--- src/rtl/imem_boot_loader_pkg.sv ---
// imem_boot_loader_pkg: shared loader state encoding and boot image constants.
package imem_boot_loader_pkg;
  typedef enum logic [2:0] {LEN_LO, LEN_HI, DATA, WRITE, CSUM, DONE, ERROR} loader_state_e;
  localparam int BOOT_BASE_ADDR = 512;
  localparam int LOADER_MAX_WORDS = 128;
endpackage

--- src/rtl/imem_boot_loader_if.sv ---
// imem_boot_loader_if: byte stream in, instruction memory write port and CPU control out.
interface imem_boot_loader_if #(parameter int AW = 10, parameter int IW = 32);
  logic [7:0]    byte_data;
  logic          byte_valid;
  logic          byte_ready;
  logic [AW-1:0] imem_addr;
  logic [IW-1:0] imem_wdata;
  logic          imem_we;
  logic          cpu_reset;
  logic          load_done;
  logic          load_error;
  logic [7:0]    words_loaded;
  modport master (
    input  byte_data, byte_valid,
    output byte_ready, imem_addr, imem_wdata, imem_we, cpu_reset, load_done, load_error, words_loaded
  );
  modport slave (
    output byte_data, byte_valid,
    input  byte_ready, imem_addr, imem_wdata, imem_we, cpu_reset, load_done, load_error, words_loaded
  );
endinterface

--- src/rtl/imem_boot_loader_byte_word_assembler.sv ---
// byte_word_assembler: packs four little-endian stream bytes into one 32-bit word.
module byte_word_assembler (
  input  logic        clk,
  input  logic        rst,
  input  logic        load,
  input  logic        clear,
  input  logic [7:0]  data,
  output logic [31:0] word,
  output logic        word_full
);
  logic [1:0]  idx_q;
  logic [31:0] word_q;
  always_ff @(posedge clk) begin
    if (rst || clear) begin
      idx_q  <= '0;
      word_q <= '0;
    end else if (load) begin
      idx_q               <= idx_q + 2'd1;
      word_q[8*idx_q +: 8] <= data;
    end
  end
  assign word      = word_q;
  assign word_full = load && idx_q == 2'd3;
endmodule

--- src/rtl/imem_boot_loader.sv ---
// imem_boot_loader: loads a length-prefixed image into instruction memory, then releases the CPU.
// Define IMEM_LOADER_CHECKSUM_EN to require a trailing XOR checksum byte.
module imem_boot_loader
  import imem_boot_loader_pkg::*;
#(
  parameter int ADDRESS_BUS_WIDTH = 10,
  parameter int INSTRUCTION_WIDTH = 32,
  parameter int BASE_ADDR         = BOOT_BASE_ADDR,
  parameter int MAX_WORDS         = LOADER_MAX_WORDS,
  parameter int RELEASE_DELAY     = 4
) (
  input logic                clk,
  input logic                reset,
  imem_boot_loader_if.master bus
);
  localparam int RW = $clog2(RELEASE_DELAY + 1);
  loader_state_e state_q, state_d;
  logic [15:0]   count_q, count_d, hdr;
  logic [7:0]    words_q, words_d;
  logic [RW-1:0] rel_q, rel_d;
  logic          ready_q, cpu_reset_q, cpu_reset_d, done_q, done_d;
  logic          take, last, word_full;
  logic [31:0]   word;
`ifdef IMEM_LOADER_CHECKSUM_EN
  localparam loader_state_e TAIL = CSUM;
  logic [7:0] csum_q, csum_d;
  assign csum_d = take && state_q inside {LEN_LO, LEN_HI, DATA} ? csum_q ^ bus.byte_data : csum_q;
`else
  localparam loader_state_e TAIL = DONE;
`endif
  assign take = bus.byte_valid && ready_q;
  assign hdr  = {bus.byte_data, count_q[7:0]};
  assign last = {8'd0, words_q} + 16'd1 == count_q;
  byte_word_assembler u_asm (
    .clk       (clk),
    .rst       (reset),
    .load      (take && state_q == DATA),
    .clear     (state_q == LEN_LO),
    .data      (bus.byte_data),
    .word      (word),
    .word_full (word_full)
  );
  always_comb begin
    state_d     = state_q;
    count_d     = count_q;
    words_d     = words_q;
    rel_d       = rel_q;
    cpu_reset_d = cpu_reset_q;
    done_d      = done_q;
    unique case (state_q)
      LEN_LO: if (take) begin
        count_d[7:0] = bus.byte_data;
        state_d      = LEN_HI;
      end
      LEN_HI: if (take) begin
        count_d = hdr;
        state_d = hdr > 16'(MAX_WORDS) ? ERROR : hdr == 16'd0 ? TAIL : DATA;
      end
      DATA: state_d = word_full ? WRITE : DATA;
      WRITE: begin
        words_d = words_q + 8'd1;
        state_d = last ? TAIL : DATA;
      end
`ifdef IMEM_LOADER_CHECKSUM_EN
      CSUM: if (take) state_d = bus.byte_data == csum_q ? DONE : ERROR;
`endif
      // The CPU leaves reset on the same edge load_done rises.
      DONE: if (cpu_reset_q) begin
        if (rel_q == RW'(RELEASE_DELAY - 1)) begin
          cpu_reset_d = 1'b0;
          done_d      = 1'b1;
        end else rel_d = rel_q + RW'(1);
      end
      default: ;
    endcase
  end
  always_ff @(posedge clk) begin
    if (reset) begin
      state_q     <= LEN_LO;
      count_q     <= '0;
      words_q     <= '0;
      rel_q       <= '0;
      ready_q     <= 1'b0;
      cpu_reset_q <= 1'b1;
      done_q      <= 1'b0;
`ifdef IMEM_LOADER_CHECKSUM_EN
      csum_q      <= '0;
`endif
    end else begin
      state_q     <= state_d;
      count_q     <= count_d;
      words_q     <= words_d;
      rel_q       <= rel_d;
      ready_q     <= state_d inside {LEN_LO, LEN_HI, DATA, CSUM};
      cpu_reset_q <= cpu_reset_d;
      done_q      <= done_d;
`ifdef IMEM_LOADER_CHECKSUM_EN
      csum_q      <= csum_d;
`endif
    end
  end
  assign bus.byte_ready   = ready_q;
  assign bus.imem_we      = state_q == WRITE;
  assign bus.imem_addr    = ADDRESS_BUS_WIDTH'(BASE_ADDR) + ADDRESS_BUS_WIDTH'({words_q, 2'b00});
  assign bus.imem_wdata   = INSTRUCTION_WIDTH'(word);
  assign bus.cpu_reset    = cpu_reset_q;
  assign bus.load_done    = done_q;
  assign bus.load_error   = state_q == ERROR;
  assign bus.words_loaded = words_q;
endmodule

--- src/flat_wrapper.sv ---
// flat-port wrapper written by rule: the top's interface ports become plain ports
module imem_boot_loader_flat import imem_boot_loader_pkg::*;
#(
  parameter int ADDRESS_BUS_WIDTH = 10,
  parameter int INSTRUCTION_WIDTH = 32,
  parameter int BASE_ADDR         = BOOT_BASE_ADDR,
  parameter int MAX_WORDS         = LOADER_MAX_WORDS,
  parameter int RELEASE_DELAY     = 4
)
  (clk, reset, bus_byte_data, bus_byte_valid, bus_byte_ready, bus_imem_addr, bus_imem_wdata, bus_imem_we, bus_cpu_reset, bus_load_done, bus_load_error, bus_words_loaded);
  imem_boot_loader_if bus_i ();
  input logic clk;
  input logic reset;
  input wire logic [$bits(bus_i.byte_data)-1:0] bus_byte_data;
  input wire logic [$bits(bus_i.byte_valid)-1:0] bus_byte_valid;
  output wire logic [$bits(bus_i.byte_ready)-1:0] bus_byte_ready;
  output wire logic [$bits(bus_i.imem_addr)-1:0] bus_imem_addr;
  output wire logic [$bits(bus_i.imem_wdata)-1:0] bus_imem_wdata;
  output wire logic [$bits(bus_i.imem_we)-1:0] bus_imem_we;
  output wire logic [$bits(bus_i.cpu_reset)-1:0] bus_cpu_reset;
  output wire logic [$bits(bus_i.load_done)-1:0] bus_load_done;
  output wire logic [$bits(bus_i.load_error)-1:0] bus_load_error;
  output wire logic [$bits(bus_i.words_loaded)-1:0] bus_words_loaded;
  assign bus_i.byte_data = bus_byte_data;
  assign bus_i.byte_valid = bus_byte_valid;
  assign bus_byte_ready = bus_i.byte_ready;
  assign bus_imem_addr = bus_i.imem_addr;
  assign bus_imem_wdata = bus_i.imem_wdata;
  assign bus_imem_we = bus_i.imem_we;
  assign bus_cpu_reset = bus_i.cpu_reset;
  assign bus_load_done = bus_i.load_done;
  assign bus_load_error = bus_i.load_error;
  assign bus_words_loaded = bus_i.words_loaded;
  imem_boot_loader #(.ADDRESS_BUS_WIDTH(ADDRESS_BUS_WIDTH), .INSTRUCTION_WIDTH(INSTRUCTION_WIDTH), .BASE_ADDR(BASE_ADDR), .MAX_WORDS(MAX_WORDS), .RELEASE_DELAY(RELEASE_DELAY)) u_core (.clk(clk), .reset(reset), .bus(bus_i));
endmodule
--- config.mk ---
export PLATFORM = asap7
export DESIGN_NAME = imem_boot_loader_flat
export DESIGN_NICKNAME = d
export VERILOG_FILES = /design/src/rtl/imem_boot_loader_pkg.sv /design/src/rtl/imem_boot_loader_if.sv /design/src/rtl/imem_boot_loader_byte_word_assembler.sv /design/src/rtl/imem_boot_loader.sv /design/src/flat_wrapper.sv
export SDC_FILE = /design/constraint.sdc
export NUM_CORES = 1
export LEC_CHECK = 0
export BUFFER_PORTS_ARGS = -buffer_cell BUFx2_ASAP7_75t_R
export CORE_MARGIN = 1
export CORE_UTILIZATION = 45
export CORNER = BC
export DETAILED_ROUTE_END_ITERATION = 8
export MAX_ROUTING_LAYER = M5
export PLACE_DENSITY = 0.68
export SYNTH_ARGS = -nofsm -noshare
export SYNTH_HDL_FRONTEND = slang
export SYNTH_SLANG_ARGS = --single-unit
--- constraint.sdc ---
# times in ps, capacitances in fF
create_clock -name clk -period 270 [get_ports clk]
set_input_delay 27 -clock clk [delete_from_list [all_inputs] [get_ports clk]]
set_output_delay 27 -clock clk [all_outputs]
set_load 0.5 [all_outputs]
* Word-level counts from Yosys, hierarchy flattened *
Index checks and enable logic that the tools add are counted.

storage, ports and cells
  word-level logic and storage cells = 56
  output and inout port bits = 55
  flip-flop bits (word level) = 67
  bits of input ports = 11

cells by class
  eq/ne operators = 11
  reductions and logical operators = 12
  bitwise gates (word level) = 2
  shift operators = 2
  $add $sub $neg = 6
  $lt $le $gt $ge = 1
  muxes and demuxes = 12

operator list
  operator                 count
  $neg 5->34               1
  $shift 8x34->32 const A  1
  $shiftx 8x34->32         1
  $bwmux 32                1
  $eq 16x16->1             1
  $gt 16x8->1 const B      1
  $logic_not 16->1         1
  $pmux 8 s2               1
  $mux 3                   5
  $eq 3x2->1 const B       4
  $pmux 3 s4               1
  $add 10x10->10 const A   1
  $add 8x1->9 const B      1
  $eq 3x3->1 const B       3
  $reduce_and 3->1         3
  $add 8x1->8 const B      1
  $mux 8                   1
  $eq 3x1->1 const B       2
  $logic_not 3->1          2
  $reduce_bool 4->1        1
  $add 3x1->3 const B      1
  $logic_and 1x1->1        3
  $mux 1                   3
  $add 2x1->2 const B      1
  other kinds (4)          5

* Logic depth before layout (Yosys ltp) *
Gate-level depths: netlist of the first run.

  depth in word-level cells = 7
  depth in mapped cells = 9
  mapped depth without buffers = 8

* By module *
Synthesis of the first run repeated with hierarchy kept, for this count alone.

second synthesis, totals
  cells, all modules = 396
  area total of the unflattened synthesis = 50.301 um2

modules (own cells, without submodules)
  module               times used  cells an instance  sequential area each (um2)  area an instance (um2)
  imem_boot_loader     1           214                9.623                       27.425
  byte_word_assembler  1           182                9.914                       22.876

* Worst setup path before layout of the first run *
Ideal clock, no wire load.

  kind = reg-to-reg
  start = register u_core.words_q[4], in the netlist u_core.bus.words_loaded[4]
  end = register u_core.ready_q, in the netlist u_core.bus.byte_ready
  cell stages (with the launch flop) = 9
  clock period less this slack = 246.9 ps
  setup time = 15.2 ps
  data required time = 254.8 ps
  arrival = 231.7 ps
  path buffers = 0
  slack = 23.1 ps
  cells stage by stage = DFFHQNx1 > OR5x2 > OR2x6 > AND5x1 > OR4x1 > OA211x2 > AO21x2 > MAJx2 > NOR2x2

on the way
  cells in the longest elaborated chain, start to end = 6
  elaborated cells on any way between the ends = 9
  classes of those cells = add/sub: 1; eq/ne: 4; mux: 2; reduce/logical: 2

RTL lines
  what                                      line                    text
  start: declaration                        imem_boot_loader.sv:19  logic [7:0] words_q, words_d;
  start signal: assignment                  imem_boot_loader.sv:92  words_q <= words_d;
  $add 8x1->9 (*)                           imem_boot_loader.sv:33  assign last = {8'd0, words_q} + 16'd1 == count_q;
  $eq 16x16->1 (*)                          imem_boot_loader.sv:33
  $mux 3 (*)                                imem_boot_loader.sv:62  state_d = last ? TAIL : DATA;
  $pmux 3 s4 (*)                            imem_boot_loader.sv:50  unique case (state_q)
  $eq 3x1->1, or another cell as far along  imem_boot_loader.sv:94  ready_q <= state_d inside {LEN_LO, LEN_HI, DATA, CSUM};
  $reduce_bool 4->1 (*)                     imem_boot_loader.sv:94
  end signal: assignment                    imem_boot_loader.sv:94
  end: declaration                          imem_boot_loader.sv:21  logic ready_q, cpu_reset_q, cpu_reset_d, done_q, done_d;

Mark *: on every way between the ends. The rest lies on a longest branch, timed or not.
A chain may end at the register's enable or synchronous reset.

* Final worst setup path of the first run *
  start = register u_core.words_q[2], in the netlist u_core.bus.words_loaded[2]
  end = register u_core.ready_q, in the netlist u_core.bus.byte_ready

Same word-level chain as after synthesis.

==> qor.yml, run 1 <==
die_w_um: 12.1
grt_usage_pct: 9.93
synth_seq_area_share_pct: 42.5
synth_flop_cell: "DFFHQNx1"
cp-start-kind: "flip-flop"
path_clk_slew_ps: 24
die_h_um: 12.1
final_max_slew_viol_count: 0
yosys.area.top_type: "DFFHQNx1"
period_minus_slack_ps: 246
grt_max_degree: 35
fin_setup_tns_ps: 0
power.density_mw_per_mm2: 13100
fin_area_um2: 52.8
htreeDepth: 3
cts_buffer_depth: 2
dr.pass1.iters: 4
grt.overflow.total: 0
first_global_vias: 3050
critPathMaxFanout: 5
ys_warn_count: 1
worst_clock_skew_ps: 3.35
setup_slack_ps: 23.6
rows: 37
outcome: "finished, final reports clean"
post_dp_cell_area_um2: 51.4
antenna_left: 0
power.leakage_uw: 0.0347
slew_headroom_pct: 62.4
arrival_ps: 285
ios: 66
cp-end-kind: "flip-flop"
max_cap_viol_count: 0
fin_nets: 428
finalCritPeriodShare_pct: 91.3
wl_um: 896
yosys.area.top_type_share_pct: 42.5
drt_iter0_drc: 64
critPathKind: "flip-flop to flip-flop"
gp_congestion: 0.582
setup_viol_count_final: 0
vias_per_cell: 6.53
syn-instance-count: 360
cts.repair.resized: 0
synth.avg_cell_area_um2: 0.128
hold_path.class: "input pin to flip-flop"
coreArea_um2: 100
syn_area_um2: 45.9
diodes: 0
yosys.cell_types.count: 30
grt_pass1_wl_um: 1450
synthArstFlopShare_pct: 0
dpl.hpwl_um: 632
dieArea_um2: 146
hold_viol: 0
dp_slack_ps: 22.0
rsz0062_at_grt: "false"
synthToLayoutAreaGrowth_pct: 14.9
cts_tree: "built"
layout_common_cells: "73 x BUFx2, 67 x DFFHQNx1, 58 x INVx1"
cts_buffers: 9
r2r_slack_ps: 24
layout_commonest_cell: "BUFx2"
peakVddDrop_v: 0.00342
wl_per_cell_um: 1.81
vias: 3227
synth_seq_cells: 67
synthTopCellsByArea: "DFFHQNx1 43%, OA211x2 13%, NAND2x1 8.8%"
ctsRootBufferMaster: "BUFx2"
critical_path_required_ps: 308
drive_gt1_share_pct: 43.8
clock_sinks: 67
drcViolationCount: 0
clk_latency_ps: 46
tightest_slew_ps: 120
start_util_pct: 45.8
port_buffers: 63
clock.fmax_ghz: 4.06
-- state kept, by name (all words and copies together) (netlist names) --
register / count
u_core.state_q: 3
u_core.bus.load_done: 1
u_core.bus.cpu_reset: 1
u_core.count_q: 16
u_core.u_asm.idx_q: 2
u_core.bus.words_loaded: 8
u_core.rel_q: 3
u_core.bus.byte_ready: 1
u_core.u_asm.word: 32
-- power by group --
part           internal [µW]  switching [µW]
Sequential               381            8.59
Clock                   97.7             132
Combinational           36.4            35.0
Total                    515             175
-- final timing paths --
path / end / cells past startpoint / startpoint
worst max-delay path: u_core.bus.byte_ready / 8 / u_core.bus.words_loaded[2]
worst min-delay path: u_core.u_asm.word[19] / 2 / bus_byte_data[3]
worst max register to register: u_core.bus.byte_ready / 8 / u_core.bus.words_loaded[2]
worst min register to register: u_core.rel_q[2] / 2 / u_core.rel_q[2]
-- critical path: stages (launching register included) --
cell and delay (ps):
DFFHQNx1 47, OR5x2 49, OR2x6 23, AND5x1 18, OR4x1 29, OA211x2 24, AO21x2 19, MAJx2 23
NOR2x2 6
-- cells by family after synthesis --
| logic type | after synthesis | synth area share (%) |
|---|---|---|
| AO/OA/AOI/OAI | 74 | 18.0 |
| AND/OR/NAND/NOR | 116 | 23.7 |
| flip-flops | 67 | 42.5 |
| XOR/XNOR | 15 | 5.24 |
| adder cells (fa/ha/maj) | 1 | 0.286 |
| buffers and inverters | 86 | 10.1 |
| other | 1 | 0.0952 |
-- stage by stage --
| stage | cells | total power [µW] | utilization [%] | hold WS [ps] |
|---|---|---|---|---|
| 3_3_place_gp | 479 | 476 | 51.2 | 40.9 |
| 2_1_floorplan | 361 | 463 | - | 38.1 |
| 6_report | 494 | 690 | 52.6 | 8.01 |
| 4_1_cts | 494 | 692 | 52.6 | 6.81 |
| 3_5_place_dp | 479 | 476 | 51.2 | 40.8 |
| 5_1_grt | 494 | 708 | 52.6 | 5.22 |
-- metal layers --
| metal | vias to the layer above | track usage, % | wire (µm) |
|---|---|---|---|
| M6 | 0 | - | 0 |
| M1 | 1310 | - | - |
| M3 | 165 | 13.5 | 388 |
| M4 | 36 | 3.00 | 79 |
| M2 | 1716 | 18.4 | 398 |
| M5 | 0 | 2.60 | 30 |
| M7 | - | - | 0 |
-- Yosys cell counts (all sizes together), types with 8 or more instances --
library cell,n
OA211,52
NOR2,9
XNOR2,13
INV,58
NAND2,46
OR3,9
AND2,8
AND3,9
OR2,12
AND5,9
DFFHQN,67
BUF,28
AO21,13
-- repair_timing --
| action | in CTS | in global routing |
|---|---|---|
| endpoints found under the hold margin | 4 | 0 |
| setup buffers | 0 | 0 |
| hold buffers | 1 | 0 |
-- area by class of cell --
type | instances | area, µm²
Fill cell | 548 | 47.6
Multi-Input combinational cell | 206 | 21.7
Sequential cell | 67 | 19.5
Timing Repair Buffer | 73 | 5.45
Inverter | 58 | 2.54
Tap cell | 74 | 2.16
Clock buffer | 13 | 1.24
Tie cell | 2 | 0.0875
Clock inverter | 1 | 0.0729
Power figures use the tool's default switching activity.
==> run 2, diff against run 1 <==
--- a/config.mk
+++ b/config.mk
@@ -6,12 +6,14 @@
 export NUM_CORES = 1
 export LEC_CHECK = 0
 export BUFFER_PORTS_ARGS = -buffer_cell BUFx2_ASAP7_75t_R
+export CELL_PAD_IN_SITES_DETAIL_PLACEMENT = 1
+export CELL_PAD_IN_SITES_GLOBAL_PLACEMENT = 2
 export CORE_MARGIN = 1
-export CORE_UTILIZATION = 45
+export CORE_UTILIZATION = 36
 export CORNER = BC
 export DETAILED_ROUTE_END_ITERATION = 8
 export MAX_ROUTING_LAYER = M5
-export PLACE_DENSITY = 0.68
+export PLACE_DENSITY_LB_ADDON = 0.1
 export SYNTH_ARGS = -nofsm -noshare
 export SYNTH_HDL_FRONTEND = slang
 export SYNTH_SLANG_ARGS = --single-unit
==> run 2 against run 1 <==
Against the previous run:
- final cell count rose by 2.2%
- maximum frequency shrank 0.29%
- global-route usage shrank 0.75 points
- design area up 2.5%
- power up 19%
- clock power grew 56%
- via count shrank 0.74%
- register-to-register slack about the same
- non-clock buffer count rose by 1
- sequential cell count did not move
- setup slack got worse by 0.72 ps
==> qor.yml, run 2 (synthesis gave the netlist of run 1 again) <==
holdBufCountCts: 1
hold_path.class: "input pin to flip-flop"
arrival_ps: 286
p_switching_uw: 184
fin_area_um2: 54.1
wl_per_cell_um: 1.97
slowest_delay_ps: 50
start_util_pct: 36.9
clockPowerShare_pct: 43.5
wl_m3_um: 449
route.m4.wl_um: 50
largest_register_ffs: 32
cts.repair.resized: 0
synthToLayoutAreaGrowth_pct: 17.8
dr.pass1.iters: 3
peakVddDrop_v: 0.00653
power.density_mw_per_mm2: 15200
dr.max_layer_used: "M5"
power_frac_seq_pct: 47.6
cts_buffers: 9
setup_viol_count_final: 0
final_max_slew_viol_count: 0
fin_nets: 429
cts_setup_buffers: 0
power.leakage_uw: 0.0359
dpl.hpwl_um: 700
hold_start: "bus_byte_data[5]"
period_minus_slack_ps: 247
clock.fmax_ghz: 4.05
post_dp_cell_area_um2: 51.7
cts_tree: "built"
cp-end-kind: "flip-flop"
layout_common_cells: "67 x DFFHQNx1, 65 x BUFx2, 58 x INVx1"
slew_headroom_pct: 61.6
antenna_left: 0
drt_iter0_drc: 67
vias: 3203
outcome: "finished, final reports clean"
max_cap_viol_count: 0
critPathKind: "flip-flop to flip-flop"
grt_pass1_wl_um: 1570
finalCritPeriodShare_pct: 91.5
gp_congestion: 0.538
die_w_um: 13.3
first_global_vias: 3117
dieArea_um2: 177
grt_usage_pct: 9.18
path_delay_family: "simple AND/OR/NAND/NOR gates"
path_clk_slew_ps: 17
cts_buffer_depth: 2
die_h_um: 13.3
clk_latency_ps: 46
rsz0062_at_grt: "false"
p_sw_share_pct: 22.4
hold_viol: 0
intPower_uw: 638
clock_sinks: 67
cp_cell_sequence: "OR5x2 -> OR2x6 -> AND5x1 -> OR4x1 -> OA211x2 -> AO21x2 -> MAJx2 -> NOR2x2"
combinationalPowerShare_pct: 8.9
vias_per_cell: 6.34
htreeDepth: 3
critical_path_required_ps: 309
port_buffers: 63
drcViolationCount: 0
critical_path.startpoint: "u_core.bus.words_loaded[0]"
grt.overflow.total: 0
fin_setup_tns_ps: 0
timing.rr.start: "u_core.bus.words_loaded[0]"
cp-start-kind: "flip-flop"
tightest_slew_ps: 123
layout_commonest_cell: "DFFHQNx1"
critPathMaxFanout: 5
coreArea_um2: 124
ios: 66
r2r_slack_ps: 23
drive_gt1_share_pct: 44.2
grt_max_degree: 35
rows: 41
diodes: 0
wl_um: 993
cp_num_buf_inv: 0
crit_path_top_delay_cell: "DFFHQNx1"
worst_clock_skew_ps: 2.78
ctsRootBufferMaster: "BUFx4"
wl_m2_um: 462
[run 2: cell types whose count changed in the layout (fill, tap and decap cells not counted), sizes merged]
cell  delta
BUF      +3
[run 2: metal layers]
metal / vias to the layer above / global-route usage, %
M1: 1314 / -
M2: 1736 / 16.9
M3: 110 / 12.8
M4: 43 / 2.42
M5: 0 / 2.67
M6: 0 / -
M7: - / -
[run 2: area by class of cell]
class                   instances  area [µm²]
tie cells                       2      0.0875
clock inverters                 1      0.0729
inverters                      58        2.54
fillers                       800        70.2
well taps                      82        2.39
multi-input cells             206        21.7
flip-flops and latches         67        19.5
repair buffers                 74        5.54
clock buffers                  15        2.25
[run 2: final timing paths]
path                                               to  cells past startpoint
worst min register to register        u_core.rel_q[2]                      2
worst min-delay path            u_core.u_asm.word[21]                      2
worst max-delay path            u_core.bus.byte_ready                      8
worst max register to register  u_core.bus.byte_ready                      8
[run 2: worst reg2reg max path, stage by stage, from the launching register on]
cell and delay [ps]:
DFFHQNx1 50, OR5x2 48, OR2x6 23, AND5x1 18, OR4x1 29, OA211x2 24
AO21x2 19, MAJx2 23, NOR2x2 7
[run 2: stage by stage]
step,power (µW),std cells,util (%),setup slack (ps),hold slack (ps)
after floorplan,463,361,-,23.1,38.1
after global routing,841,505,43.5,15.6,5.77
after global placement,478,488,41.6,20.8,40.9
final,822,505,43.5,22.8,8.14
after CTS,827,505,43.5,21.9,7.83
after detailed placement,478,488,41.6,18.0,41.8
[run 2: power by group through the flow]
stage / Sequential [µW] / Combinational [µW] / Clock [µW]
after floorplan: 403 / 60.2 / 0
after global placement: 405 / 73.5 / 0
after detailed placement: 405 / 73.6 / 0
after CTS: 391 / 74.1 / 362
after global routing: 391 / 77.5 / 373
final: 391 / 73.4 / 358
==> run 3, diff against run 2 <==
--- a/config.mk
+++ b/config.mk
@@ -5,6 +5,7 @@
 export SDC_FILE = /design/constraint.sdc
 export NUM_CORES = 1
 export LEC_CHECK = 0
+export ABC_AREA = 1
 export BUFFER_PORTS_ARGS = -buffer_cell BUFx2_ASAP7_75t_R
 export CELL_PAD_IN_SITES_DETAIL_PLACEMENT = 1
 export CELL_PAD_IN_SITES_GLOBAL_PLACEMENT = 2
==> run 3 against run 2 <==
Against the previous run:
- register-to-register slack worse by 9 ps
- clock skew down 0.39 ps
- largest power group unchanged
- synthesized cell count up 16%
- critical endpoint unchanged
- worst hold slack worse by 4.8 ps
- count of clock-buffer cells in the layout unchanged
- sequential power up 4%
- first-iteration DRC count unchanged
- clock power about the same
- wire length up 5.1%
==> qor.yml, run 3 <==
syn-instance-count: 417
crit_path_top_delay_cell: "DFFHQNx1"
worst_clock_skew_ps: 2.39
hold_viol: 0
drt_iter0_drc: 67
grt_max_degree: 35
dieArea_um2: 191
gp_congestion: 0.529
synthToLayoutAreaGrowth_pct: 16.0
dr.pass1.iters: 3
coreArea_um2: 137
gr-max-usage-layer: "M2"
timing.rr.start: "u_core.bus.words_loaded[2]"
cp-end-kind: "flip-flop"
vias: 3451
finalCritPeriodShare_pct: 94.8
synthArstFlopShare_pct: 0
fin_area_um2: 58.3
ios: 66
m4_usage_pct: 1.83
syn_area_um2: 50.2
port_buffers: 63
cts_buffer_depth: 2
synthTopCellsByArea: "DFFHQNx1 39%, NAND2x1 11%, OA21x2 8.7%"
grt_util_m3_pct: 13.6
drcViolationCount: 0
ctsRootBufferMaster: "BUFx4"
synth_flop_cell: "DFFHQNx1"
diodes: 0
setup_viol_count_final: 0
cp_cell_sequence: "NOR2x1 -> NAND2x2 -> NOR2x2 -> XOR2x2 -> XOR2x2 -> AND2x2 -> AOI21x1 -> OAI21x1 -> AOI21x1 -> NOR2x2"
clk_latency_ps: 46
ys_warn_count: 1
r2r_slack_ps: 14
outcome: "finished, final reports clean"
grt_pass1_wl_um: 1710
cts.repair.resized: 0
rows: 43
dpl.hpwl_um: 761
hold_depth: 2
start_util_pct: 36.8
route.m4.wl_um: 41
reg2reg_depth: 10
yosys.cell_types.count: 26
grt_usage_pct: 9.12
wl_per_cell_um: 1.85
synth_seq_area_share_pct: 38.9
grt.overflow.total: 0
holdPathEnd: "u_core.count_q[0]"
layout_commonest_cell: "INVx1"
vias_per_cell: 6.13
antenna_left: 0
grt_use_m2_pct: 16.1
die_h_um: 13.8
yosys.area.top_type_share_pct: 38.9
peakVddDrop_v: 0.00434
final_max_slew_viol_count: 0
tightest_slew_ps: 123
cp-start-kind: "flip-flop"
max_cap_viol_count: 0
slowest_delay_ps: 51
arrival_ps: 294
hold_start: "bus_byte_data[0]"
critPathMaxFanout: 7
yosys.area.top_type: "DFFHQNx1"
cts_setup_buffers: 0
synth.most_common_cell: "INVx1"
rsz0062_at_grt: "false"
htreeDepth: 3
wl_m2_um: 465
clock.fmax_ghz: 3.91
fin_nets: 483
worstReg2RegEnd: "u_core.bus.byte_ready"
synth_seq_cells: 67
cts_buffers: 9
die_w_um: 13.8
post_dp_cell_area_um2: 55.9
drive_gt1_share_pct: 38.4
layout_common_cells: "74 x INVx1, 67 x DFFHQNx1, 65 x BUFx2"
largest_register_ffs: 32
hold_path.class: "input pin to flip-flop"
period_minus_slack_ps: 256
cts_tree: "built"
wl_m3_um: 503
wl_um: 1040
synth.avg_cell_area_um2: 0.120
slew_headroom_pct: 61.6
fin_setup_tns_ps: 0
path_clk_slew_ps: 17
critical_path_required_ps: 308
power.leakage_uw: 0.0381
ys_top_cells_by_count: "74 x INVx1, 67 x DFFHQNx1, 61 x NAND2x1, 43 x OA21x2, 34 x OA211x2"
power.density_mw_per_mm2: 15500
critPathKind: "flip-flop to flip-flop"
clock_sinks: 67
first_global_vias: 3457
[run 3: cell types whose count changed in the layout (fill, tap and decap cells not counted), sizes merged, moves of 10 or more]
cell | previous run | this run
OA211 | 52 | 34
OA21 | 5 | 43
OR2 | 12 | 2
INV | 59 | 78
XNOR2 | 13 | 0
AOI21 | 1 | 14
NOR2 | 9 | 36
NAND2 | 46 | 62
[run 3: cells by family (layout without fill, tap and decap cells)]
family | Yosys count | in the layout | synth area share [%]
flops | 67 | 67 | 38.9
other cells | 1 | 2 | 0.0871
buf+inv | 105 | 164 | 11.0
simple gates | 127 | 127 | 23.7
xor+xnor | 8 | 8 | 2.58
compound gates | 109 | 109 | 23.8
[run 3: critical path: cells and delay by family, from the launching register on]
family                    cells  cell delay (ps)
xor gates and xnor gates      2               58
DFF                           1               51
and+or+nand+nor               5               94
AOI/OAI and AO/OA             3               42
[run 3: how the worst max path moves through the flow]
stage / start / to / cells past startpoint
2_1_floorplan: u_core.bus.words_loaded[1] / u_core.bus.byte_ready / 10
3_3_place_gp: u_core.bus.words_loaded[2] / u_core.bus.byte_ready / 10
3_5_place_dp: u_core.bus.words_loaded[2] / u_core.bus.byte_ready / 10
4_1_cts: u_core.bus.words_loaded[2] / u_core.bus.byte_ready / 10
5_1_grt: u_core.bus.words_loaded[2] / u_core.bus.byte_ready / 10
6_report: u_core.bus.words_loaded[2] / u_core.bus.byte_ready / 10
[run 3: power breakdown]
| group | switching (µW) | internal, µW |
|---|---|---|
| Sequential | 14.3 | 392 |
| Clock | 142 | 218 |
| Combinational | 78.0 | 57.6 |
[run 3: routing by layer]
| metal | part of all wire, % | vias up |
|---|---|---|
| M6 | 0 | 0 |
| M3 | 48 | 105 |
| M2 | 45 | 1870 |
| M1 | - | 1430 |
| M5 | 3.2 | 0 |
| M7 | 0 | - |
| M4 | 3.9 | 46 |
[run 3: per-stage QoR]
stage | total power, µW | hold slack [ps] | utilization (%) | worst slack (ps) | instances
detailed placement | 558 | 44.6 | 40.9 | 11.8 | 546
CTS | 910 | 1.66 | 42.6 | 14.5 | 563
finish | 903 | 3.33 | 42.6 | 14.1 | 563
global route | 928 | 1.42 | 42.6 | 6.96 | 563
global placement | 556 | 44.0 | 40.9 | 17.4 | 546
floorplan | 536 | 32.6 | - | 20.9 | 418
[run 3: repair_timing]
action,4_1_cts,5_1_grt
endpoints found under the setup margin,0,0
hold buffers,1,0
hold endpoints to repair,3,0
[run 3: final cells by class]
class / count / area [µm²]
flip-flops and latches: 67 / 19.5
repair buffers: 71 / 5.28
well taps: 86 / 2.51
tie cells: 2 / 0.0875
multi-input cells: 244 / 25.1
clock buffers: 15 / 2.25
fillers: 918 / 78.4
clock inverters: 1 / 0.0729
inverters: 77 / 3.41
